This run uses the IHP SG13G2 PDK with a modified .lib file. The gates' delay, capacitance and power values were changed, so the results differ from those of the original IHP SG13G2. The other PDK files (.lef, .gds, wire RC) are unchanged.

<file path="src/rtl/mem_bus_arbiter_if.sv">
// Requester, memory and (with MEM_ARB_STATS_EN) stall-counter signals of the two-port memory arbiter.
// The slave modport is the arbiter's view; the master modport is the requester/memory side.
interface mem_bus_arbiter_if;
  logic        r0_req;
  logic        r0_lock;
  logic        r0_we;
  logic [15:0] r0_addr;
  logic [7:0]  r0_wdata;
  logic        r0_gnt;
  logic        r0_rvalid;
  logic [7:0]  r0_rdata;

  logic        r1_req;
  logic        r1_lock;
  logic        r1_we;
  logic [15:0] r1_addr;
  logic [7:0]  r1_wdata;
  logic        r1_gnt;
  logic        r1_rvalid;
  logic [7:0]  r1_rdata;

  logic [15:0] mem_addr;
  logic [7:0]  mem_wdata;
  logic        mem_we;
  logic [7:0]  mem_rdata;

`ifdef MEM_ARB_STATS_EN
  logic [15:0] stall0_cnt;
  logic [15:0] stall1_cnt;

  modport slave (
    input  r0_req, r0_lock, r0_we, r0_addr, r0_wdata,
    output r0_gnt, r0_rvalid, r0_rdata,
    input  r1_req, r1_lock, r1_we, r1_addr, r1_wdata,
    output r1_gnt, r1_rvalid, r1_rdata,
    output mem_addr, mem_wdata, mem_we,
    input  mem_rdata,
    output stall0_cnt, stall1_cnt
  );

  modport master (
    output r0_req, r0_lock, r0_we, r0_addr, r0_wdata,
    input  r0_gnt, r0_rvalid, r0_rdata,
    output r1_req, r1_lock, r1_we, r1_addr, r1_wdata,
    input  r1_gnt, r1_rvalid, r1_rdata,
    input  mem_addr, mem_wdata, mem_we,
    output mem_rdata,
    input  stall0_cnt, stall1_cnt
  );
`else
  modport slave (
    input  r0_req, r0_lock, r0_we, r0_addr, r0_wdata,
    output r0_gnt, r0_rvalid, r0_rdata,
    input  r1_req, r1_lock, r1_we, r1_addr, r1_wdata,
    output r1_gnt, r1_rvalid, r1_rdata,
    output mem_addr, mem_wdata, mem_we,
    input  mem_rdata
  );

  modport master (
    output r0_req, r0_lock, r0_we, r0_addr, r0_wdata,
    input  r0_gnt, r0_rvalid, r0_rdata,
    output r1_req, r1_lock, r1_we, r1_addr, r1_wdata,
    input  r1_gnt, r1_rvalid, r1_rdata,
    input  mem_addr, mem_wdata, mem_we,
    output mem_rdata
  );
`endif
endinterface

</file>
<file path="src/rtl/mem_bus_arbiter.sv">
// Round-robin arbiter with lockable ownership sharing one 8-bit/16-bit memory between CPU (port 0) and loader (port 1).
// Define MEM_ARB_STATS_EN to add the saturating per-requester stall counters.
module mem_bus_arbiter #(
  parameter int READ_LAT   = 1,
  parameter int RESET_PRIO = 0
) (
  input logic              clk,
  input logic              rst,
  mem_bus_arbiter_if.slave bus
);

  typedef enum logic [1:0] {
    FREE = 2'd0,
    OWN0 = 2'd1,
    OWN1 = 2'd2
  } owner_t;

  localparam logic LP_RESET_PRIO = (RESET_PRIO != 0);

  owner_t              r_state;
  owner_t              w_stateNext;
  logic                r_prio;
  logic                w_prioNext;
  logic                w_gnt0;
  logic                w_gnt1;

  logic [15:0]         r_addrShadow;
  logic [7:0]          r_wdataShadow;
  logic [15:0]         w_memAddr;
  logic [7:0]          w_memWdata;
  logic                w_memWe;

  logic [READ_LAT-1:0] r_pipeValid;
  logic [READ_LAT-1:0] r_pipeTag;
  logic                w_issueRead;
  logic                w_retValid;
  logic                w_ret0;
  logic                w_ret1;
  logic [7:0]          r_rdata0;
  logic [7:0]          r_rdata1;

  always_ff @(posedge clk) begin
    if (rst) begin
      r_state <= FREE;
      r_prio  <= LP_RESET_PRIO;
    end else begin
      r_state <= w_stateNext;
      r_prio  <= w_prioNext;
    end
  end

  // Grants are gated by rst so nothing is accepted (or written) during a reset cycle.
  always_comb begin
    w_stateNext = r_state;
    w_prioNext  = r_prio;
    w_gnt0      = 1'b0;
    w_gnt1      = 1'b0;
    if (!rst) begin
      case (r_state)
        FREE: begin
          if (bus.r0_req && bus.r1_req) begin
            if (r_prio) w_gnt1 = 1'b1;
            else        w_gnt0 = 1'b1;
            w_prioNext = ~r_prio;
          end else begin
            w_gnt0 = bus.r0_req;
            w_gnt1 = bus.r1_req;
          end
          if (w_gnt0 && bus.r0_lock)      w_stateNext = OWN0;
          else if (w_gnt1 && bus.r1_lock) w_stateNext = OWN1;
        end
        OWN0: begin
          w_gnt0 = bus.r0_req;
          if (w_gnt0 && !bus.r0_lock) w_stateNext = FREE;
        end
        OWN1: begin
          w_gnt1 = bus.r1_req;
          if (w_gnt1 && !bus.r1_lock) w_stateNext = FREE;
        end
        default: w_stateNext = FREE;
      endcase
    end
  end

  always_comb begin
    w_memAddr  = r_addrShadow;
    w_memWdata = r_wdataShadow;
    w_memWe    = 1'b0;
    if (w_gnt0) begin
      w_memAddr  = bus.r0_addr;
      w_memWdata = bus.r0_wdata;
      w_memWe    = bus.r0_we;
    end else if (w_gnt1) begin
      w_memAddr  = bus.r1_addr;
      w_memWdata = bus.r1_wdata;
      w_memWe    = bus.r1_we;
    end
  end

  always_ff @(posedge clk) begin
    if (rst) begin
      r_addrShadow  <= 16'h0000;
      r_wdataShadow <= 8'h00;
    end else if (w_gnt0 || w_gnt1) begin
      r_addrShadow  <= w_memAddr;
      r_wdataShadow <= w_memWdata;
    end
  end

  assign bus.mem_addr  = w_memAddr;
  assign bus.mem_wdata = w_memWdata;
  assign bus.mem_we    = w_memWe;

  // Each granted read rides a READ_LAT-deep shift register tagged with the issuing port.
  assign w_issueRead = (w_gnt0 && !bus.r0_we) || (w_gnt1 && !bus.r1_we);

  always_ff @(posedge clk) begin
    if (rst) begin
      r_pipeValid <= '0;
      r_pipeTag   <= '0;
    end else begin
      for (int i = READ_LAT - 1; i > 0; i--) begin
        r_pipeValid[i] <= r_pipeValid[i-1];
        r_pipeTag[i]   <= r_pipeTag[i-1];
      end
      r_pipeValid[0] <= w_issueRead;
      r_pipeTag[0]   <= w_gnt1;
    end
  end

  assign w_retValid = r_pipeValid[READ_LAT-1] && !rst;
  assign w_ret0     = w_retValid && !r_pipeTag[READ_LAT-1];
  assign w_ret1     = w_retValid &&  r_pipeTag[READ_LAT-1];

  always_ff @(posedge clk) begin
    if (rst) begin
      r_rdata0 <= 8'h00;
      r_rdata1 <= 8'h00;
    end else begin
      if (w_ret0) r_rdata0 <= bus.mem_rdata;
      if (w_ret1) r_rdata1 <= bus.mem_rdata;
    end
  end

  assign bus.r0_gnt    = w_gnt0;
  assign bus.r1_gnt    = w_gnt1;
  assign bus.r0_rvalid = w_ret0;
  assign bus.r1_rvalid = w_ret1;
  assign bus.r0_rdata  = w_ret0 ? bus.mem_rdata : r_rdata0;
  assign bus.r1_rdata  = w_ret1 ? bus.mem_rdata : r_rdata1;

`ifdef MEM_ARB_STATS_EN
  logic [15:0] r_stall0Cnt;
  logic [15:0] r_stall1Cnt;

  always_ff @(posedge clk) begin
    if (rst) begin
      r_stall0Cnt <= 16'h0000;
      r_stall1Cnt <= 16'h0000;
    end else begin
      if (bus.r0_req && !w_gnt0 && (r_stall0Cnt != 16'hFFFF)) r_stall0Cnt <= r_stall0Cnt + 16'd1;
      if (bus.r1_req && !w_gnt1 && (r_stall1Cnt != 16'hFFFF)) r_stall1Cnt <= r_stall1Cnt + 16'd1;
    end
  end

  assign bus.stall0_cnt = r_stall0Cnt;
  assign bus.stall1_cnt = r_stall1Cnt;
`endif

endmodule

</file>
<file path="src/flat_wrapper.sv">
// flat-port wrapper written by rule: the top's interface ports become plain ports
module mem_bus_arbiter_flat 
#(
  parameter int READ_LAT   = 1,
  parameter int RESET_PRIO = 0
)
  (clk, rst, bus_r0_req, bus_r0_lock, bus_r0_we, bus_r0_addr, bus_r0_wdata, bus_r0_gnt, bus_r0_rvalid, bus_r0_rdata, bus_r1_req, bus_r1_lock, bus_r1_we, bus_r1_addr, bus_r1_wdata, bus_r1_gnt, bus_r1_rvalid, bus_r1_rdata, bus_mem_addr, bus_mem_wdata, bus_mem_we, bus_mem_rdata);
  mem_bus_arbiter_if bus_i ();
  input logic clk;
  input logic rst;
  input wire logic [$bits(bus_i.r0_req)-1:0] bus_r0_req;
  input wire logic [$bits(bus_i.r0_lock)-1:0] bus_r0_lock;
  input wire logic [$bits(bus_i.r0_we)-1:0] bus_r0_we;
  input wire logic [$bits(bus_i.r0_addr)-1:0] bus_r0_addr;
  input wire logic [$bits(bus_i.r0_wdata)-1:0] bus_r0_wdata;
  output wire logic [$bits(bus_i.r0_gnt)-1:0] bus_r0_gnt;
  output wire logic [$bits(bus_i.r0_rvalid)-1:0] bus_r0_rvalid;
  output wire logic [$bits(bus_i.r0_rdata)-1:0] bus_r0_rdata;
  input wire logic [$bits(bus_i.r1_req)-1:0] bus_r1_req;
  input wire logic [$bits(bus_i.r1_lock)-1:0] bus_r1_lock;
  input wire logic [$bits(bus_i.r1_we)-1:0] bus_r1_we;
  input wire logic [$bits(bus_i.r1_addr)-1:0] bus_r1_addr;
  input wire logic [$bits(bus_i.r1_wdata)-1:0] bus_r1_wdata;
  output wire logic [$bits(bus_i.r1_gnt)-1:0] bus_r1_gnt;
  output wire logic [$bits(bus_i.r1_rvalid)-1:0] bus_r1_rvalid;
  output wire logic [$bits(bus_i.r1_rdata)-1:0] bus_r1_rdata;
  output wire logic [$bits(bus_i.mem_addr)-1:0] bus_mem_addr;
  output wire logic [$bits(bus_i.mem_wdata)-1:0] bus_mem_wdata;
  output wire logic [$bits(bus_i.mem_we)-1:0] bus_mem_we;
  input wire logic [$bits(bus_i.mem_rdata)-1:0] bus_mem_rdata;
  assign bus_i.r0_req = bus_r0_req;
  assign bus_i.r0_lock = bus_r0_lock;
  assign bus_i.r0_we = bus_r0_we;
  assign bus_i.r0_addr = bus_r0_addr;
  assign bus_i.r0_wdata = bus_r0_wdata;
  assign bus_r0_gnt = bus_i.r0_gnt;
  assign bus_r0_rvalid = bus_i.r0_rvalid;
  assign bus_r0_rdata = bus_i.r0_rdata;
  assign bus_i.r1_req = bus_r1_req;
  assign bus_i.r1_lock = bus_r1_lock;
  assign bus_i.r1_we = bus_r1_we;
  assign bus_i.r1_addr = bus_r1_addr;
  assign bus_i.r1_wdata = bus_r1_wdata;
  assign bus_r1_gnt = bus_i.r1_gnt;
  assign bus_r1_rvalid = bus_i.r1_rvalid;
  assign bus_r1_rdata = bus_i.r1_rdata;
  assign bus_mem_addr = bus_i.mem_addr;
  assign bus_mem_wdata = bus_i.mem_wdata;
  assign bus_mem_we = bus_i.mem_we;
  assign bus_i.mem_rdata = bus_mem_rdata;
  mem_bus_arbiter #(.READ_LAT(READ_LAT), .RESET_PRIO(RESET_PRIO)) u_core (.clk(clk), .rst(rst), .bus(bus_i));
endmodule
</file>
<file path="config.mk">
export PLATFORM = ihp-sg13g2
export DESIGN_NAME = mem_bus_arbiter_flat
export DESIGN_NICKNAME = d
export VERILOG_FILES = /design/src/rtl/mem_bus_arbiter_if.sv /design/src/rtl/mem_bus_arbiter.sv /design/src/flat_wrapper.sv
export SDC_FILE = /design/constraint.sdc
export NUM_CORES = 1
export LEC_CHECK = 0
export ABC_AREA = 1
export BUFFER_PORTS_ARGS = -buffer_cell sg13g2_buf_1
export CAP_MARGIN = 20
export CORE_AREA = 18 18 143 146
export DETAILED_ROUTE_END_ITERATION = 12
export DIE_AREA = 0 0 161 164
export HOLD_SLACK_MARGIN = 0.03
export LIB_FILES = /design/modified/sg13g2_stdcell_typ_1p20V_25C.lib
export SYNTH_ARGS = -nofsm -noshare
export SYNTH_HDL_FRONTEND = slang
export SYNTH_SLANG_ARGS = --single-unit
</file>
<file path="constraint.sdc">
create_clock -name clk -period 0.9 [get_ports clk]
set_input_delay 0.09 -clock clk [delete_from_list [all_inputs] [get_ports clk]]
set_output_delay 0.09 -clock clk [all_outputs]
set_load 0.05 [all_outputs]
</file>
<file path="ihp-sg13g2_excerpts/config.mk">
# Some lines of ihp-sg13g2/config.mk
# A value set with ?= is a default, which the design's own settings replace.
export DONT_USE_CELLS += \
sg13g2_lgcp_1 \
sg13g2_sighold \
sg13g2_slgcp_1 \
sg13g2_dfrbp_2
export CORE_MARGIN ?= 17.5
export PLACE_DENSITY ?= 0.65
export MIN_ROUTING_LAYER    ?= Metal2
export MAX_ROUTING_LAYER    ?= Metal5
</file>
<file path="ihp-sg13g2_excerpts/tech.lef">
# Some lines of ihp-sg13g2/lef/sg13g2_tech.lef
LAYER Metal1
  TYPE ROUTING ;
  DIRECTION HORIZONTAL ;
  PITCH 0.42 ;
  WIDTH 0.16 ;
END Metal1
LAYER Metal2
  TYPE ROUTING ;
  DIRECTION VERTICAL ;
  PITCH 0.48 ;
  WIDTH 0.20 ;
END Metal2
LAYER Metal3
  TYPE ROUTING ;
  DIRECTION HORIZONTAL ;
  PITCH 0.42 ;
  WIDTH 0.20 ;
END Metal3
LAYER Metal4
  TYPE ROUTING ;
  DIRECTION VERTICAL ;
  PITCH 0.48 ;
  WIDTH 0.20 ;
END Metal4
LAYER Metal5
  TYPE ROUTING ;
  DIRECTION HORIZONTAL ;
  PITCH 0.42 ;
  WIDTH 0.20 ;
END Metal5
# Some lines of ihp-sg13g2/lef/sg13g2_stdcell.lef
SITE CoreSite
  CLASS CORE ;
  SIZE 0.48 BY 3.78 ;
END CoreSite
</file>
<file path="ihp-sg13g2_excerpts/setRC.tcl">
# Some lines of ihp-sg13g2/setRC.tcl
# kohm/um and pF/um, for estimates until the routed wires are extracted.
set_layer_rc -layer Metal2 -resistance 2.53519E-03 -capacitance 1.69121E-04
set_layer_rc -layer Metal3 -resistance 1.54329E-03 -capacitance 1.82832E-04
set_layer_rc -layer Metal4 -resistance 6.31424E-04 -capacitance 1.66454E-04
set_layer_rc -layer Metal5 -resistance 6.84051E-04 -capacitance 8.57431E-05
set_wire_rc -signal -resistance 2.07259E-03 -capacitance 1.73072E-04
set_wire_rc -clock -resistance 2.48603E-03 -capacitance 1.44812E-04
</file>
<file path="ihp-sg13g2_excerpts/modified/cells.lib">
/* modified .lib: these are not the original PDK's values */
/* Excerpt of the modified library that the flow read. Cells: for some kinds of gate, the type with
   the most total area after synthesis (run 1). Some cells of the worst setup path after synthesis
   (run 1) are included. Some of that path's arcs have their delay table, with only the index points
   near the path's slews and loads. Further tables are examples, with their first few index points
   only. Other cells, attributes and tables are omitted. */
/* /design/modified/sg13g2_stdcell_typ_1p20V_25C.lib (modified) */
library (sg13g2_stdcell_typ_1p20V_25C) {
  delay_model : table_lookup;
  capacitive_load_unit (1,pf);
  leakage_power_unit : "1pW";
  time_unit : "1ns";
  voltage_unit : "1V";
  nom_voltage : 1.2;
  power_lut_template (POWER_7x7ds1) {
    variable_1 : input_transition_time;
    variable_2 : total_output_net_capacitance;
  }
  lu_table_template (TIMING_DELAY_7x7ds1) {
    variable_1 : input_net_transition;
    variable_2 : total_output_net_capacitance;
  }
  power_lut_template (passive_POWER_7x1ds1) {
    variable_1 : input_transition_time;
  }
  cell (sg13g2_a21oi_1) {
    area : 9.072;
    cell_leakage_power : 107.608;
    pin (Y) {
      direction : "output";
      function : "!((A1*A2)+B1)";
      timing () {
        related_pin : "A1";
        timing_sense : negative_unate;
        timing_type : combinational;
        cell_rise (TIMING_DELAY_7x7ds1) {
          index_1 ("0.0186, 0.0966");
          index_2 ("0.001, 0.0234, 0.039");
          values ( \
            "0.0333062, 0.126879, 0.190803", \
            "0.0515799, 0.149925, 0.214149" \
          );
        }
      }
      internal_power () {
        related_pin : "B1";
        rise_power (POWER_7x7ds1) {
          index_1 ("0.0186, 0.0966, 0.174");
          index_2 ("0.001, 0.0234");
          values ( \
            "0.00280007, 0.00335874", \
            "0.00272585, 0.00304801", \
            "0.00291813, 0.00295243" \
          );
        }
      }
    }
    pin (A1) {
      direction : "input";
      capacitance : 0.00259197;
    }
    pin (A2) {
      direction : "input";
      capacitance : 0.00262256;
    }
    pin (B1) {
      direction : "input";
      capacitance : 0.00247533;
    }
  }
  cell (sg13g2_and2_1) {
    area : 9.072;
    cell_leakage_power : 85.3182;
    pin (X) {
      direction : "output";
      function : "(A*B)";
      timing () {
        related_pin : "A";
        timing_sense : positive_unate;
        timing_type : combinational;
        cell_rise (TIMING_DELAY_7x7ds1) {
          index_1 ("0.0186, 0.0966");
          index_2 ("0.001, 0.0234");
          values ( \
            "0.0457453, 0.0932066", \
            "0.0679562, 0.116089" \
          );
        }
      }
    }
    pin (A) {
      direction : "input";
      capacitance : 0.00233916;
    }
    pin (B) {
      direction : "input";
      capacitance : 0.00233323;
    }
  }
  cell (sg13g2_buf_2) {
    area : 9.072;
    cell_leakage_power : 123.451;
    pin (X) {
      direction : "output";
      function : "A";
    }
    pin (A) {
      direction : "input";
      capacitance : 0.00269784;
    }
  }
  cell (sg13g2_buf_4) {
    area : 14.5152;
    pin (X) {
      direction : "output";
      function : "A";
      timing () {
        related_pin : "A";
        timing_sense : positive_unate;
        timing_type : combinational;
        cell_rise (TIMING_DELAY_7x7ds1) {
          index_1 ("0.0186, 0.0966");
          index_2 ("0.001, 0.0936");
          values ( \
            "0.0899956, 0.186019", \
            "0.142954, 0.24048" \
          );
        }
      }
    }
    pin (A) {
      direction : "input";
      capacitance : 0.00381321;
    }
  }
  cell (sg13g2_buf_8) {
    area : 23.5872;
    pin (X) {
      direction : "output";
      function : "A";
      timing () {
        related_pin : "A";
        timing_sense : positive_unate;
        timing_type : combinational;
        cell_fall (TIMING_DELAY_7x7ds1) {
          index_1 ("0.0186, 0.0966");
          index_2 ("0.001, 0.1872");
          values ( \
            "0.0800618, 0.163302", \
            "0.127251, 0.212028" \
          );
        }
      }
    }
    pin (A) {
      direction : "input";
      capacitance : 0.00882275;
    }
  }
  cell (sg13g2_dfrbpq_1) {
    area : 48.9888;
    cell_leakage_power : 428.833;
    pin (Q) {
      direction : "output";
      function : "IQ";
      timing () {
        related_pin : "CLK";
        timing_sense : non_unate;
        timing_type : rising_edge;
        cell_rise (TIMING_DELAY_7x7ds1) {
          index_1 ("0.0186, 0.0966");
          index_2 ("0.001, 0.0234");
          values ( \
            "0.200079, 0.283592", \
            "0.24817, 0.332419" \
          );
        }
      }
    }
    pin (CLK) {
      direction : "input";
      capacitance : 0.00332362;
      internal_power () {
        rise_power (passive_POWER_7x1ds1) {
          index_1 ("0.0186, 0.0966");
          values ( \
            "0.00905838, 0.00874161" \
          );
        }
      }
    }
    pin (D) {
      direction : "input";
      capacitance : 0.00170354;
    }
    pin (RESET_B) {
      direction : "input";
      capacitance : 0.00610399;
    }
    ff (IQ,IQN) {
      clear : "RESET_B'";
      clocked_on : "CLK";
      next_state : "D";
    }
  }
  cell (sg13g2_inv_2) {
    area : 7.2576;
    cell_leakage_power : 70.5354;
    pin (Y) {
      direction : "output";
      function : "!(A)";
      timing () {
        related_pin : "A";
        timing_sense : negative_unate;
        timing_type : combinational;
        cell_fall (TIMING_DELAY_7x7ds1) {
          index_1 ("0.0186, 0.0966, 0.174");
          index_2 ("0.001, 0.0468, 0.078");
          values ( \
            "0.0200712, 0.0831336, 0.123141", \
            "0.039693, 0.136009, 0.179846", \
            "0.0498362, 0.17538, 0.22691" \
          );
        }
      }
    }
    pin (A) {
      direction : "input";
      capacitance : 0.00556138;
    }
  }
  cell (sg13g2_nand2_2) {
    area : 10.8864;
    pin (Y) {
      direction : "output";
      function : "!(A*B)";
      timing () {
        related_pin : "B";
        timing_sense : negative_unate;
        timing_type : combinational;
        cell_fall (TIMING_DELAY_7x7ds1) {
          index_1 ("0.0186, 0.0966");
          index_2 ("0.001, 0.0468");
          values ( \
            "0.0258256, 0.102552", \
            "0.0441637, 0.131018" \
          );
        }
      }
    }
    pin (A) {
      direction : "input";
      capacitance : 0.00480879;
    }
    pin (B) {
      direction : "input";
      capacitance : 0.00491329;
    }
  }
  cell (sg13g2_nand3_1) {
    area : 9.072;
    cell_leakage_power : 82.8256;
    pin (Y) {
      direction : "output";
      function : "!(A*B*C)";
      internal_power () {
        related_pin : "C";
        rise_power (POWER_7x7ds1) {
          index_1 ("0.0186, 0.0966, 0.174");
          index_2 ("0.001, 0.0234");
          values ( \
            "0.00179284, 0.00180193", \
            "0.001631, 0.0017206", \
            "0.00167665, 0.0016776" \
          );
        }
      }
    }
    pin (A) {
      direction : "input";
      capacitance : 0.0024766;
    }
    pin (B) {
      direction : "input";
      capacitance : 0.00258816;
    }
    pin (C) {
      direction : "input";
      capacitance : 0.00256209;
    }
  }
  cell (sg13g2_nor2b_2) {
    area : 12.7008;
    cell_leakage_power : 256.266;
    pin (Y) {
      direction : "output";
      function : "!(A+!B_N)";
      timing () {
        related_pin : "A";
        timing_sense : negative_unate;
        timing_type : combinational;
        cell_rise (TIMING_DELAY_7x7ds1) {
          index_1 ("0.0186, 0.0966");
          index_2 ("0.001, 0.0468, 0.078");
          values ( \
            "0.0288786, 0.156903, 0.241666", \
            "0.048227, 0.190108, 0.275004" \
          );
        }
      }
    }
    pin (A) {
      direction : "input";
      capacitance : 0.00731643;
    }
    pin (B_N) {
      direction : "input";
      capacitance : 0.00345781;
    }
  }
  cell (sg13g2_o21ai_1) {
    area : 9.072;
    cell_leakage_power : 145.636;
    pin (Y) {
      direction : "output";
      function : "!((A1+A2)*B1)";
      timing () {
        related_pin : "A2";
        timing_sense : negative_unate;
        timing_type : combinational;
        cell_rise (TIMING_DELAY_7x7ds1) {
          index_1 ("0.0186, 0.0966");
          index_2 ("0.039, 0.0648");
          values ( \
            "0.304312, 0.471042", \
            "0.338133, 0.504974" \
          );
        }
      }
    }
    pin (A1) {
      direction : "input";
      capacitance : 0.00296696;
    }
    pin (A2) {
      direction : "input";
      capacitance : 0.00293973;
    }
    pin (B1) {
      direction : "input";
      capacitance : 0.00282447;
    }
  }
  cell (sg13g2_tiehi) {
    area : 7.2576;
    cell_leakage_power : 42.9689;
    pin (L_HI) {
      direction : "output";
      function : "1";
    }
  }
}
</file>
(results with the modified .lib)
Word-level counts from Yosys, hierarchy flattened --
Index checks and enable logic that the tools add are counted.
Word-level totals: bits in registers 45, bits of input ports 64
Cells by class: multiplexer cells 25, bitwise gates (word level) 1, equal/unequal tests 5, reduce and logical (&&, ||, !) cells 21
Operators with widths (number):
- $mux 16 | 2
- $mux 8 | 4
- $mux 1 | 12
- $logic_and 1x1->1 | 10
- $mux 2 | 4
- $logic_not 1->1 | 6
- $pmux 2 s3 | 1
- $ne 2x1->1 const B | 2
- $pmux 1 s2 | 2
- $ne 3x1->1 const B | 1
- $reduce_and 3->1 | 1
- $eq 2x1->1 const B | 1
- $eq 2x2->1 const B | 1
- $logic_not 2->1 | 1
- $logic_or 1x1->1 | 2
- $reduce_and 2->1 | 1
- $not 1->1 | 1

Depth between registers and ports, before layout --
Gate-level depths: netlist (run 1).
depth in word-level cells 8, mapped depth 9

Worst setup path after synthesis (run 1) --
Ideal clock, no wire load.
path type reg2out, start reg u_core.r_prio, end out bus_mem_we, path slack -0.256 ns, data arrival time 1.066 ns, cell stages (with the launch flop) 8, data required time 0.810 ns, cell sequence dfrbpq_1 -> inv_2 -> nand3_1 -> buf_4 -> nand2_2 -> buf_8 -> buf_8 -> o21ai_1
On the way: cells in the longest elaborated chain, start to end 8, elaborated cells between the ends (all ways) 14, classes of those cells mux (14)
Ends and longest elaborated chain:
- start: declaration | RTL line mem_bus_arbiter.sv:22 | logic r_prio;
- start signal: assignment | RTL line mem_bus_arbiter.sv:48 | r_prio <= w_prioNext;
- $mux 1 | RTL line mem_bus_arbiter.sv:62 | if (r_prio) w_gnt1 = 1'b1;
- $mux 1 | RTL line mem_bus_arbiter.sv:61 | if (bus.r0_req && bus.r1_req) begin
- $mux 1 | RTL line mem_bus_arbiter.sv:59 | case (r_state)
- $mux 1 | RTL line mem_bus_arbiter.sv:58 | if (!rst) begin
- $pmux 1 s2 | RTL line mem_bus_arbiter.sv:59
- $mux 1 | RTL line mem_bus_arbiter.sv:58
- $mux 1 | RTL line mem_bus_arbiter.sv:93 | end else if (w_gnt1) begin
- $mux 1 * | RTL line mem_bus_arbiter.sv:89 | if (w_gnt0) begin
- end: declaration | RTL line flat_wrapper.sv:29 | output wire logic [$bits(bus_i.mem_we)-1:0] bus_mem_we;
Every way passes the cells marked *; elsewhere a longest branch is shown, timed or not. The select of a mux whose other input is x is not followed.

Worst setup path after layout (run 1) --
start reg u_core.r_prio, end out bus_mem_addr[11]
On the way: cells in the longest elaborated chain, start to end 8, elaborated cells between the ends (all ways) 14, classes of those cells mux (14)
Ends and longest elaborated chain:
- $mux 1 | RTL line mem_bus_arbiter.sv:62
- $mux 1 | RTL line mem_bus_arbiter.sv:61
- $mux 1 | RTL line mem_bus_arbiter.sv:59
- $mux 1 | RTL line mem_bus_arbiter.sv:58
- $pmux 1 s2 | RTL line mem_bus_arbiter.sv:59
- $mux 1 | RTL line mem_bus_arbiter.sv:58
- $mux 16 | RTL line mem_bus_arbiter.sv:93
- $mux 16 * | RTL line mem_bus_arbiter.sv:89
- end: declaration | RTL line flat_wrapper.sv:27 | output wire logic [$bits(bus_i.mem_addr)-1:0] bus_mem_addr;
Marks and branches as above.

Use of the excerpt's cells after synthesis (run 1) --
Instances and area:
- dfrbpq_1 | number 45, total area 2204.5 µm²
- nand3_1 | number 74, total area 671.3 µm²
- a21oi_1 | number 44, total area 399.2 µm²
- and2_1 | number 24, total area 217.7 µm²
- buf_2 | number 9, total area 81.6 µm²
- buf_8 | number 3, total area 70.8 µm²
- buf_4 | number 4, total area 58.1 µm²
- inv_2 | number 5, total area 36.3 µm²
- o21ai_1 | number 3, total area 27.2 µm²
- nand2_2 | number 2, total area 21.8 µm²
- nor2b_2 | number 1, total area 12.7 µm²
- tiehi | number 1, total area 7.3 µm²
- other types (8) | number 108, total area 803.8 µm²
- all cells | number 323, total area 4612.2 µm²

Cell delays on the worst setup path before layout (run 1) --
Ideal clock, no wire load.
Launch: path type reg2out, launch clock arrival 0.0000 ns
Arc by arc:
- dfrbpq_1 | pins CLK -> Q, transitions rise -> rise, slew at the input 0.0000 ns, fanout 3, load capacitance 0.0109 pF, cell delay 0.2253 ns, arrival at the output 0.2253 ns
- inv_2 | pins A -> Y, transitions rise -> fall, slew at the input 0.0704 ns, fanout 4, load capacitance 0.0104 pF, cell delay 0.0507 ns, arrival at the output 0.2759 ns
- nand3_1 | pins B -> Y, transitions fall -> rise, slew at the input 0.0358 ns, fanout 1, load capacitance 0.0040 pF, cell delay 0.0343 ns, arrival at the output 0.3102 ns
- buf_4 | pins A -> X, transitions rise -> rise, slew at the input 0.0278 ns, fanout 7, load capacitance 0.0213 pF, cell delay 0.1173 ns, arrival at the output 0.4275 ns
- nand2_2 | pins B -> Y, transitions rise -> fall, slew at the input 0.0492 ns, fanout 1, load capacitance 0.0087 pF, cell delay 0.0465 ns, arrival at the output 0.4741 ns
- buf_8 | pins A -> X, transitions fall -> fall, slew at the input 0.0398 ns, fanout 9, load capacitance 0.0350 pF, cell delay 0.1082 ns, arrival at the output 0.5823 ns
- buf_8 | pins A -> X, transitions fall -> fall, slew at the input 0.0372 ns, fanout 10, load capacitance 0.0255 pF, cell delay 0.1023 ns, arrival at the output 0.6846 ns
- o21ai_1 | pins A2 -> Y, transitions fall -> rise, slew at the input 0.0327 ns, fanout 1, load capacitance 0.0500 pF, cell delay 0.3815 ns, arrival at the output 1.0661 ns
At the end point: data arrival time 1.0661 ns, data required time 0.8100 ns, path slack -0.2561 ns

(results with the modified .lib)
==> reports/results.ini, run 1 <==
[status]
status = finished with violations
violations = negative hold slack, negative setup slack

[die]
die_x_um = 161
initial_core_util_pct = 29.7
core_region_area_um2 = 15500
die_h_um = 164
n_tap_cell = 0
io_pins = 109
die_area_um2 = 26400
rows = 33

[sta]
finalHoldViolations = 4
setup_slack_ps = -516
hold_ws_ps = -23.5
drv_fanout = 0
tns_ps = -25000
worst_slew_pin_slew_ps = 264
min_period_ps = 1420
slew_headroom_pct = 89.5
max_freq_mhz = 706
slew_violations = 0
rsz0062_at_grt = true
period_share_pct = 157
clock_skew_ps = 5.52
finalSetupViolations = 84

[power]
powerDensity_nw_per_um2 = 627
leakage_nw = 401
peakVddDrop_uv = 8460

[worst_setup_path]
crit_type = reg2out
startpoint_type = flop
cp_cell_sequence = inv_2, nand3_1, nand2_2, buf_8, nand3_1, nand2_2, buf_8
critPathTopFamily = simple AND/OR/NAND/NOR gates
crit_slowest_cell = dfrbpq_2
end_kind = output pin
cp_num_buf_inv = 3
arrival_ps = 1330
critical_path.max_fanout = 7
slowest_delay_ps = 270
required_ps = 810

[drt]
antenna_left = 0
wl_per_cell_um = 24.1
drc = 0
num_vias = 2867
drt_iter0_drc = 111
dr_wl_metal3_mm = 5.58
firstDrtPassIters = 4
wl_mm = 13.5
wl_metal4_um = 206
via_per_inst = 5.10
drt-metal2-wl_mm = 7.76

[synthesis]
synth.ff_latch_count = 45
synth_top_area_share_pct = 47.8
seq_area_frac_synth_pct = 47.8
synth_ff_type = dfrbpq_1
avgSynthCellArea_um2 = 14.3
yosysWarnings = 1
synth_cell_types = 20
syn_inst = 323
ys_top_cells_by_area = dfrbpq_1, nand3_1, nand2_1
synth_area_um2 = 4610
yosysTopAreaCell = dfrbpq_1

[global_routing]
antenna_found_initial = 0
grt_pass1_vias = 3023
grt_first_pass_wirelength_mm = 20.6
overflow = 0
grt_usage_pct = 6.98
grt_max_degree = 9

[layout]
fillers = 873
final_cell_mix = buf_1, nand2_2, nand3_1
layout_commonest_cell = buf_1
syn_to_final_growth_pct = 79.1
multiInputGateArea_um2 = 2500
final_nets = 625
seq_area_um2 = 2210
antennaDiodeCount = 0
drive_above_1_share_pct = 40.7
final_area_um2 = 8260

[clock_network]
clock_sinks = 45
cts_tree = built
clk_latency_ps = 320
cts_buffers = 9
path_clk_slew_ps = 60
htreeDepth = 3
root_buffer = buf_4
clockBufferDepth = 2
cts_hold_buffers = 4

[placed_design]
routabilityCongestion = 0.542
detailed_place.area_um2 = 6910
dp_hpwl_mm = 10.1
port_buffers = 108

[run]
max_cap_violations = 0

[min_path]
hp-class = in2reg

[state kept, by name, summed over array words and instances (netlist names)]
signal and cells:
u_core.r_prio 1, u_core.r_state 2, u_core.r_addrShadow 16, u_core.r_pipeValid 1
u_core.r_wdataShadow 8, u_core.r_rdata0 8, u_core.r_pipeTag 1, u_core.r_rdata1 8
[per-stage QoR]
stage               total power [W]  setup WS [ps]  instances  hold WS [ps]  util, %
floorplan                   0.00334           -247        367           147        -
global placement            0.00403           -182        508           286     44.6
detailed placement          0.00406           -217        508           285     44.6
CTS                         0.00511           -533        561         -40.8     51.1
global route                0.00544           -658        562         -53.2     53.3
finish                      0.00518           -516        562         -23.5     53.3
[power by group]
part	internal, W	total (W)	switching (W)
sequential	0.00237	0.00240	0.0000344
clock	0.000389	0.000897	0.000508
combinational	0.000837	0.00188	0.00105
total	0.00359	0.00518	0.00159
[cells in the mapped netlist, types with 4 or more instances]
| master | number |
|---|---|
| nand2_1 | 90 |
| nand3_1 | 74 |
| dfrbpq_1 | 45 |
| a21oi_1 | 44 |
| and2_1 | 24 |
| buf_2 | 9 |
| buf_1 | 6 |
| inv_2 | 5 |
| buf_4 | 4 |
| inv_1 | 4 |
[worst reg2reg max path, delay by kind of cell, from the launching register on]
family	cells	stage delay (ps)
AOI/OAI and AO/OA	1	30
DFF	1	270
buffers and inverters	5	440
and+or+nand+nor	4	310
[area by class of cell]
type	count	share of cell area [%]
Timing Repair Buffer	205	35.6
Multi-Input combinational cell	245	30.3
Sequential cell	45	26.8
Tie cell	45	3.95
Clock buffer	12	2.11
Inverter	10	1.34
[path summary, 6_finish.rpt]
| check | from | end | slack [ps] | cells after the start |
|---|---|---|---|---|
| max | u_core.r_prio | bus_mem_addr[11] | -520 | 7 |
| min | bus_r0_addr[0] | u_core.r_addrShadow[0] | -20 | 3 |
| max reg2reg | u_core.r_state[0] | u_core.r_pipeValid | -300 | 10 |
| min reg2reg | u_core.r_rdata0[0] | u_core.r_rdata0[0] | 350 | 2 |
[layer usage]
metal,up-vias,GRT usage [%],part of all wire (%)
Metal1,1554,-,-
Metal3,48,10.3,41
Metal4,0,0.0706,1.5
Metal2,1265,18.6,57
Metal5,-,0,0
[kinds of logic (layout without fill, tap and decap cells)]
| family | Yosys count | after routing | share of synthesized area [%] |
|---|---|---|---|
| other cells | 1 | 45 | 0.157 |
| compound gates | 47 | 47 | 9.24 |
| flops | 45 | 45 | 47.8 |
| buf+inv | 32 | 227 | 7.00 |
| simple gates | 198 | 198 | 35.8 |
[repair_timing]
action	in CTS	in global routing
resized for setup	96	51
hold endpoints to repair	31	27
setup buffers	39	22
setup endpoints to repair	71	90
pin swaps	14	27
No activity file was read; power rests on OpenSTA's default activity.
==> run 2: changes to the inputs <==
BUFFER_PORTS_ARGS = not set   (was -buffer_cell sg13g2_buf_1)
DONT_BUFFER_PORTS = 1   (was not set)
(results with the modified .lib)
==> run 2 against run 1 <==
Compared with the run above: the run still ends with negative hold slack, negative setup slack unresolved; setup slack better by 19 ps; design area down 3.6%; global-route usage down 0.19 points; via count down 1.1%; critical path depth up 1; combinational power down 12%; sequential share of layout area up 1.0 points; highest routed layer unchanged.
==> reports/results.ini, run 2 (same netlist as run 1, synthesis figures left out) <==
[sta]
min_period_ps = 1400  ; -18.7 ps
max_freq_mhz = 716  ; +1.3%
clock_skew_ps = 6.58  ; +1.07 ps
finalHoldViolations = 5  ; +1
setup_slack_ps = -497  ; +18.7 ps
hold_ws_ps = -67.0  ; -43.5 ps
finalSetupViolations = 80  ; -4.8%
worst_slew_pin_slew_ps = 251  ; -13.3 ps
slew_violations = 0  ; unchanged
slew_headroom_pct = 90.0  ; +0.53 points
period_share_pct = 155  ; -2.1 points
rsz0062_at_grt = true
drv_fanout = 0  ; unchanged

[die]
rows = 33  ; unchanged
core_region_area_um2 = 15500  ; unchanged
n_tap_cell = 0  ; unchanged
die_area_um2 = 26400  ; unchanged
io_pins = 109  ; unchanged
initial_core_util_pct = 29.7  ; unchanged
die_h_um = 164  ; unchanged
die_x_um = 161  ; unchanged

[power]
powerDensity_nw_per_um2 = 621  ; -1.1%
leakage_nw = 417  ; +4.0%
seqPwrFrac_pct = 48.6  ; +2.2 points
p_int_w = 0.00344  ; -4.3%
pwr-share-comb_pct = 33.4  ; -2.9 points
switchingPower_w = 0.00150  ; -5.4%
peakVddDrop_uv = 13700  ; +62%
switching_share_pct = 30.4  ; -0.24 points
p_clk_share_pct = 18.0  ; +0.7 points

[drt]
wl_per_cell_um = 26.7  ; +11%
antenna_left = 0  ; unchanged
wl_mm = 13.6  ; +0.65%
drc = 0  ; unchanged
via_per_inst = 5.55  ; +8.8%
firstDrtPassIters = 4  ; unchanged
drt_iter0_drc = 162  ; +46%
num_vias = 2835  ; -1.1%

[worst_setup_path]
critical_path.max_fanout = 4  ; -3
required_ps = 810  ; about the same
end_kind = output pin
arrival_ps = 1310  ; -20 ps
startpoint_type = flop
crit_type = reg2out

[placed_design]
routabilityCongestion = 0.542  ; about the same
dp_slack_ps = -156  ; +60.9 ps
detailed_place.area_um2 = 5740  ; -17%
port_buffers = 0  ; -100%
placedCellCount = 408  ; -20%
dp_hpwl_mm = 9.30  ; -8.1%

[layout]
fin_cells = 511  ; -9.1%
final_nets = 574  ; -8.2%
largest_register_ffs = 16  ; unchanged
regMostFlops = u_core.r_addrShadow
drive_above_1_share_pct = 37.4  ; -3.4 points
layout_commonest_cell = nand3_1
syn_to_final_growth_pct = 72.6
final_area_um2 = 7960  ; -3.6%
antennaDiodeCount = 0  ; unchanged
final_cell_mix = nand3_1, nand2_2, dlygate4sd3_1

[global_routing]
antenna_found_initial = 0  ; unchanged
grt_pass1_vias = 2744  ; -9.2%
overflow = 0  ; unchanged
grt_max_degree = 42  ; +33
grt_usage_pct = 6.79  ; -0.19 points
grt_first_pass_wirelength_mm = 19.6  ; -4.5%

[clock_network]
cts_buffers = 9  ; unchanged
htreeDepth = 3  ; unchanged
path_clk_slew_ps = 60  ; about the same
clockBufferDepth = 2  ; unchanged
cts_hold_buffers = 51  ; +47
clock_sinks = 45  ; unchanged
clk_latency_ps = 320  ; about the same
root_buffer = buf_4
cts_tree = built

[run]
max_cap_violations = 0  ; unchanged

[min_path]
hp-class = in2reg

[status]
status = finished with violations
violations = negative hold slack, negative setup slack

==> run 2: changes by cell type in the layout (fill, tap and decap cells not counted), moves of 13 or more <==
| cell | change |
|---|---|
| buf_8 | -26 |
| dlygate4sd3_1 | +46 |
| nand2_2 | -13 |
| nand2_1 | +13 |
| buf_1 | -74 |
==> run 2: per-stage QoR <==
stage	TNS [ps]	util, %	total power [W]
2_1_floorplan	-2440	-	0.00334
3_3_place_gp	-4520	37.0	0.00361
3_5_place_dp	-5690	37.0	0.00364
4_1_cts	-29180	48.4	0.00486
5_1_grt	-28360	51.3	0.00519
6_report	-22000	51.3	0.00494
==> run 2: power groups by stage <==
stage | combinational, W | sequential [W] | clock, W
after floorplan | 0.000910 | 0.00243 | 0
after global routing | 0.00177 | 0.00241 | 0.00102
final | 0.00165 | 0.00240 | 0.000889
after global placement | 0.00118 | 0.00243 | 0
after detailed placement | 0.00121 | 0.00244 | 0
after CTS | 0.00152 | 0.00240 | 0.000941
==> run 2: layout make-up <==
cell class | instances | area [um^2]
repair buffers | 154 | 2710
clock buffers | 12 | 174
fillers | 848 | 7550
tie cells | 45 | 327
flip-flops and latches | 45 | 2210
inverters | 10 | 98.0
multi-input cells | 245 | 2440
==> run 2: routing by layer <==
| metal | vias to the layer above | wire length, um | GRT usage (%) |
|---|---|---|---|
| Metal1 | 1455 | - | - |
| Metal2 | 1280 | 7370 | 17.8 |
| Metal3 | 100 | 5690 | 10.1 |
| Metal4 | 0 | 577 | 0.300 |
| Metal5 | - | 0 | 0 |
==> run 2: path summary, 6_finish.rpt <==
kind	end	from	depth (start not counted)	slack (ps)
setup / recovery	bus_mem_addr[6]	u_core.r_state[0]	8	-500
hold / removal	u_core.r_wdataShadow[6]	bus_r1_wdata[6]	3	-70
setup reg to reg	u_core.r_addrShadow[2]	u_core.r_state[0]	8	-280
hold reg to reg	u_core.r_rdata1[4]	u_core.r_rdata1[4]	2	340
==> run 2: critical path, cell delays in order, from the launching register on <==
cell and delay, ps:
dfrbpq_2 270, inv_4 40, nand2_2 40, nor2b_2 90, nand2_2 120, buf_8 150, buf_4 100, nand3_1 60
nand2_2 130
==> run 2: what timing repair did <==
item	in CTS	in global routing
setup buffers	38	22
endpoints found under the hold margin	44	6
pin swaps	26	35
endpoints found under the setup margin	70	83
gates resized for setup	90	51
==> run 3: changes to the inputs <==
CORE_AREA = 18 18 110 113   (was 18 18 143 146)
DIE_AREA = 0 0 128 131   (was 0 0 161 164)
PLACE_DENSITY = 0.76   (was not set)
(results with the modified .lib)
==> run 3 against run 2 <==
Compared with the run above: the run still ends with negative hold slack, negative setup slack unresolved; register-to-register slack worse by 130 ps; utilization is 45 points higher; clock power is 7.9% higher; setup slack worse by 91 ps; die area is 36% lower; clock skew is 2.4 ps lower; first-iteration DRC count grew to 3.0 times the previous value; final cell count is 2.0% higher; highest routed layer is now Metal5.
==> reports/results.ini, run 3 (same netlist as run 1, synthesis figures left out) <==
[status]
violations = negative hold slack, negative setup slack
status = finished with violations

[layout]
fin_cells = 521  ; +2.0%
regMostFlops = u_core.r_addrShadow
layout_commonest_cell = nand2_2
seq_area_um2 = 2210  ; about the same
syn_to_final_growth_pct = 73.2
final_nets = 584  ; +1.7%
fillers = 127  ; -85%
final_cell_mix = nand2_2, nand3_1, dlygate4sd3_1
final_area_um2 = 7990  ; +0.34%
antennaDiodeCount = 0  ; unchanged
multiInputGateArea_um2 = 2480  ; +1.5%
drive_above_1_share_pct = 37.2  ; -0.14 points
fin_util_pct = 96.0  ; +45 points
largest_register_ffs = 16  ; unchanged

[worst_setup_path]
crit_type = reg2out
required_ps = 810  ; about the same
startpoint_type = flop
slowest_delay_ps = 260  ; about the same
critical_path.max_fanout = 8  ; +4
cpMostUsedCell = buf_8
arrival_ps = 1400  ; +90 ps
cp_num_buf_inv = 4  ; +1
cp_cell_sequence = inv_2, nand3_1, buf_8, nand2_2, buf_8, nand3_1, nand2_1, buf_8
crit_slowest_cell = dfrbpq_1
end_kind = output pin
critPathTopFamily = buffers and inverters

[drt]
drc = 0  ; unchanged
drt-metal2-wl_mm = 9.37  ; +27%
dr_wl_metal3_mm = 6.71  ; +18%
antenna_left = 0  ; unchanged
drt_iter0_drc = 484  ; +200%
num_vias = 3541  ; +25%
wl_per_cell_um = 36.8  ; +38%
via_per_inst = 6.80  ; +23%
wl_mm = 19.2  ; +41%
firstDrtPassIters = 5  ; +1
wl_metal4_mm = 3.07  ; +430%

[sta]
finalSetupViolations = 90  ; +13%
clock_skew_ps = 4.20  ; -2.38 ps
min_period_ps = 1490  ; +90.6 ps
slew_violations = 0  ; unchanged
max_freq_mhz = 672  ; -6.1%
setup_slack_ps = -588  ; -90.6 ps
worst_slew_pin_slew_ps = 304  ; +53.7 ps
slew_headroom_pct = 87.9  ; -2.1 points
rsz0062_at_grt = true
drv_fanout = 0  ; unchanged
period_share_pct = 165  ; +10 points
finalHoldViolations = 4  ; -1
hold_ws_ps = -58.3  ; +8.67 ps

[die]
core_region_area_um2 = 8320  ; -46%
die_area_um2 = 16800  ; -36%
die_h_um = 131  ; -20%
n_tap_cell = 0  ; unchanged
rows = 24  ; -27%
die_x_um = 128  ; -20%
initial_core_util_pct = 55.5  ; +26 points
io_pins = 109  ; unchanged

[placed_design]
port_buffers = 0  ; unchanged
placedCellCount = 404  ; -0.98%
routabilityCongestion = 0.548  ; +1.1%
dp_hpwl_mm = 8.41  ; -9.6%
detailed_place.area_um2 = 5760  ; +0.47%

[global_routing]
grt_first_pass_wirelength_mm = 21.2  ; +8.2%
overflow = 0  ; unchanged
grt_usage_pct = 11.6  ; +4.8 points
grt_pass1_vias = 2860  ; +4.2%
grt_max_degree = 42  ; unchanged
antenna_found_initial = 0  ; unchanged

[clock_network]
cts_tree = built
clockBufferDepth = 2  ; unchanged
path_clk_slew_ps = 70  ; about the same
clk_latency_ps = 320  ; about the same
htreeDepth = 3  ; unchanged
clock_sinks = 45  ; unchanged
root_buffer = buf_4
cts_hold_buffers = 50  ; -2.0%
cts_buffers = 9  ; unchanged

[run]
max_cap_violations = 0  ; unchanged

[power]
powerDensity_nw_per_um2 = 653  ; +5.1%
fin_total_pwr_w = 0.00521  ; +5.5%
peakVddDrop_uv = 7840  ; -43%
leakage_nw = 107  ; -74%

[min_path]
hp-class = in2reg

run 3: cell count changes in the layout (fill, tap and decap cells not counted), sizes merged:
cell	previous run	this run
dlygate4sd2	1	0
buf	115	126
run 3: repair_timing:
action | CTS | global route
setup endpoints to repair | 72 | 90
setup buffers | 52 | 30
endpoints found under the hold margin | 44 | 7
resized for setup | 76 | 71
pin swaps | 49 | 30
run 3: final cells by class:
| type | instances | area share [%] |
|---|---|---|
| clock buffer | 12 | 2.18 |
| inverter | 10 | 1.20 |
| multi-input combinational | 245 | 31.0 |
| sequential | 45 | 27.6 |
| tie | 45 | 4.09 |
| timing repair buffer | 164 | 33.9 |
run 3: per-stage QoR:
step                TNS [ps]  hold WS [ps]  setup slack (ps)
detailed placement     -6960           167              -213
CTS                   -30340         -75.0              -504
finish                -31990         -58.3              -588
global route          -37110         -75.9              -679
global placement       -6690           165              -196
floorplan              -2440           147              -247
run 3: worst paths after layout:
check,to,slack [ps],cells after the start,start
setup / recovery,bus_mem_wdata[5],-590,8,u_core.r_state[0]
hold / removal,u_core.r_addrShadow[0],-60,4,bus_r1_addr[0]
setup reg to reg,u_core.r_addrShadow[6],-410,10,u_core.r_state[0]
hold reg to reg,u_core.r_wdataShadow[0],360,2,u_core.r_wdataShadow[0]
run 3: report_power, final:
part           total [W]  internal, W  switching, W
Clock           0.000959     0.000390      0.000569
Sequential       0.00241      0.00236     0.0000457
Combinational    0.00184     0.000722       0.00112
Total            0.00521      0.00347       0.00174
run 3: worst reg2reg max path, stage by stage (launching register included):
cell,delay [ps]
dfrbpq_1,260
inv_2,60
nand2_2,50
nor2b_2,140
buf_8,180
buf_16,110
nand3_1,70
and2_1,80
buf_1,90
buf_2,100
a21oi_2,40
run 3: per-layer routing:
metal | part of all wire (%) | global-route usage, % | up-vias
Metal1 | - | - | 1473
Metal2 | 49 | 33.1 | 1704
Metal3 | 35 | 14.7 | 355
Metal4 | 16 | 0.576 | 9
Metal5 | 0.15 | 0 | -
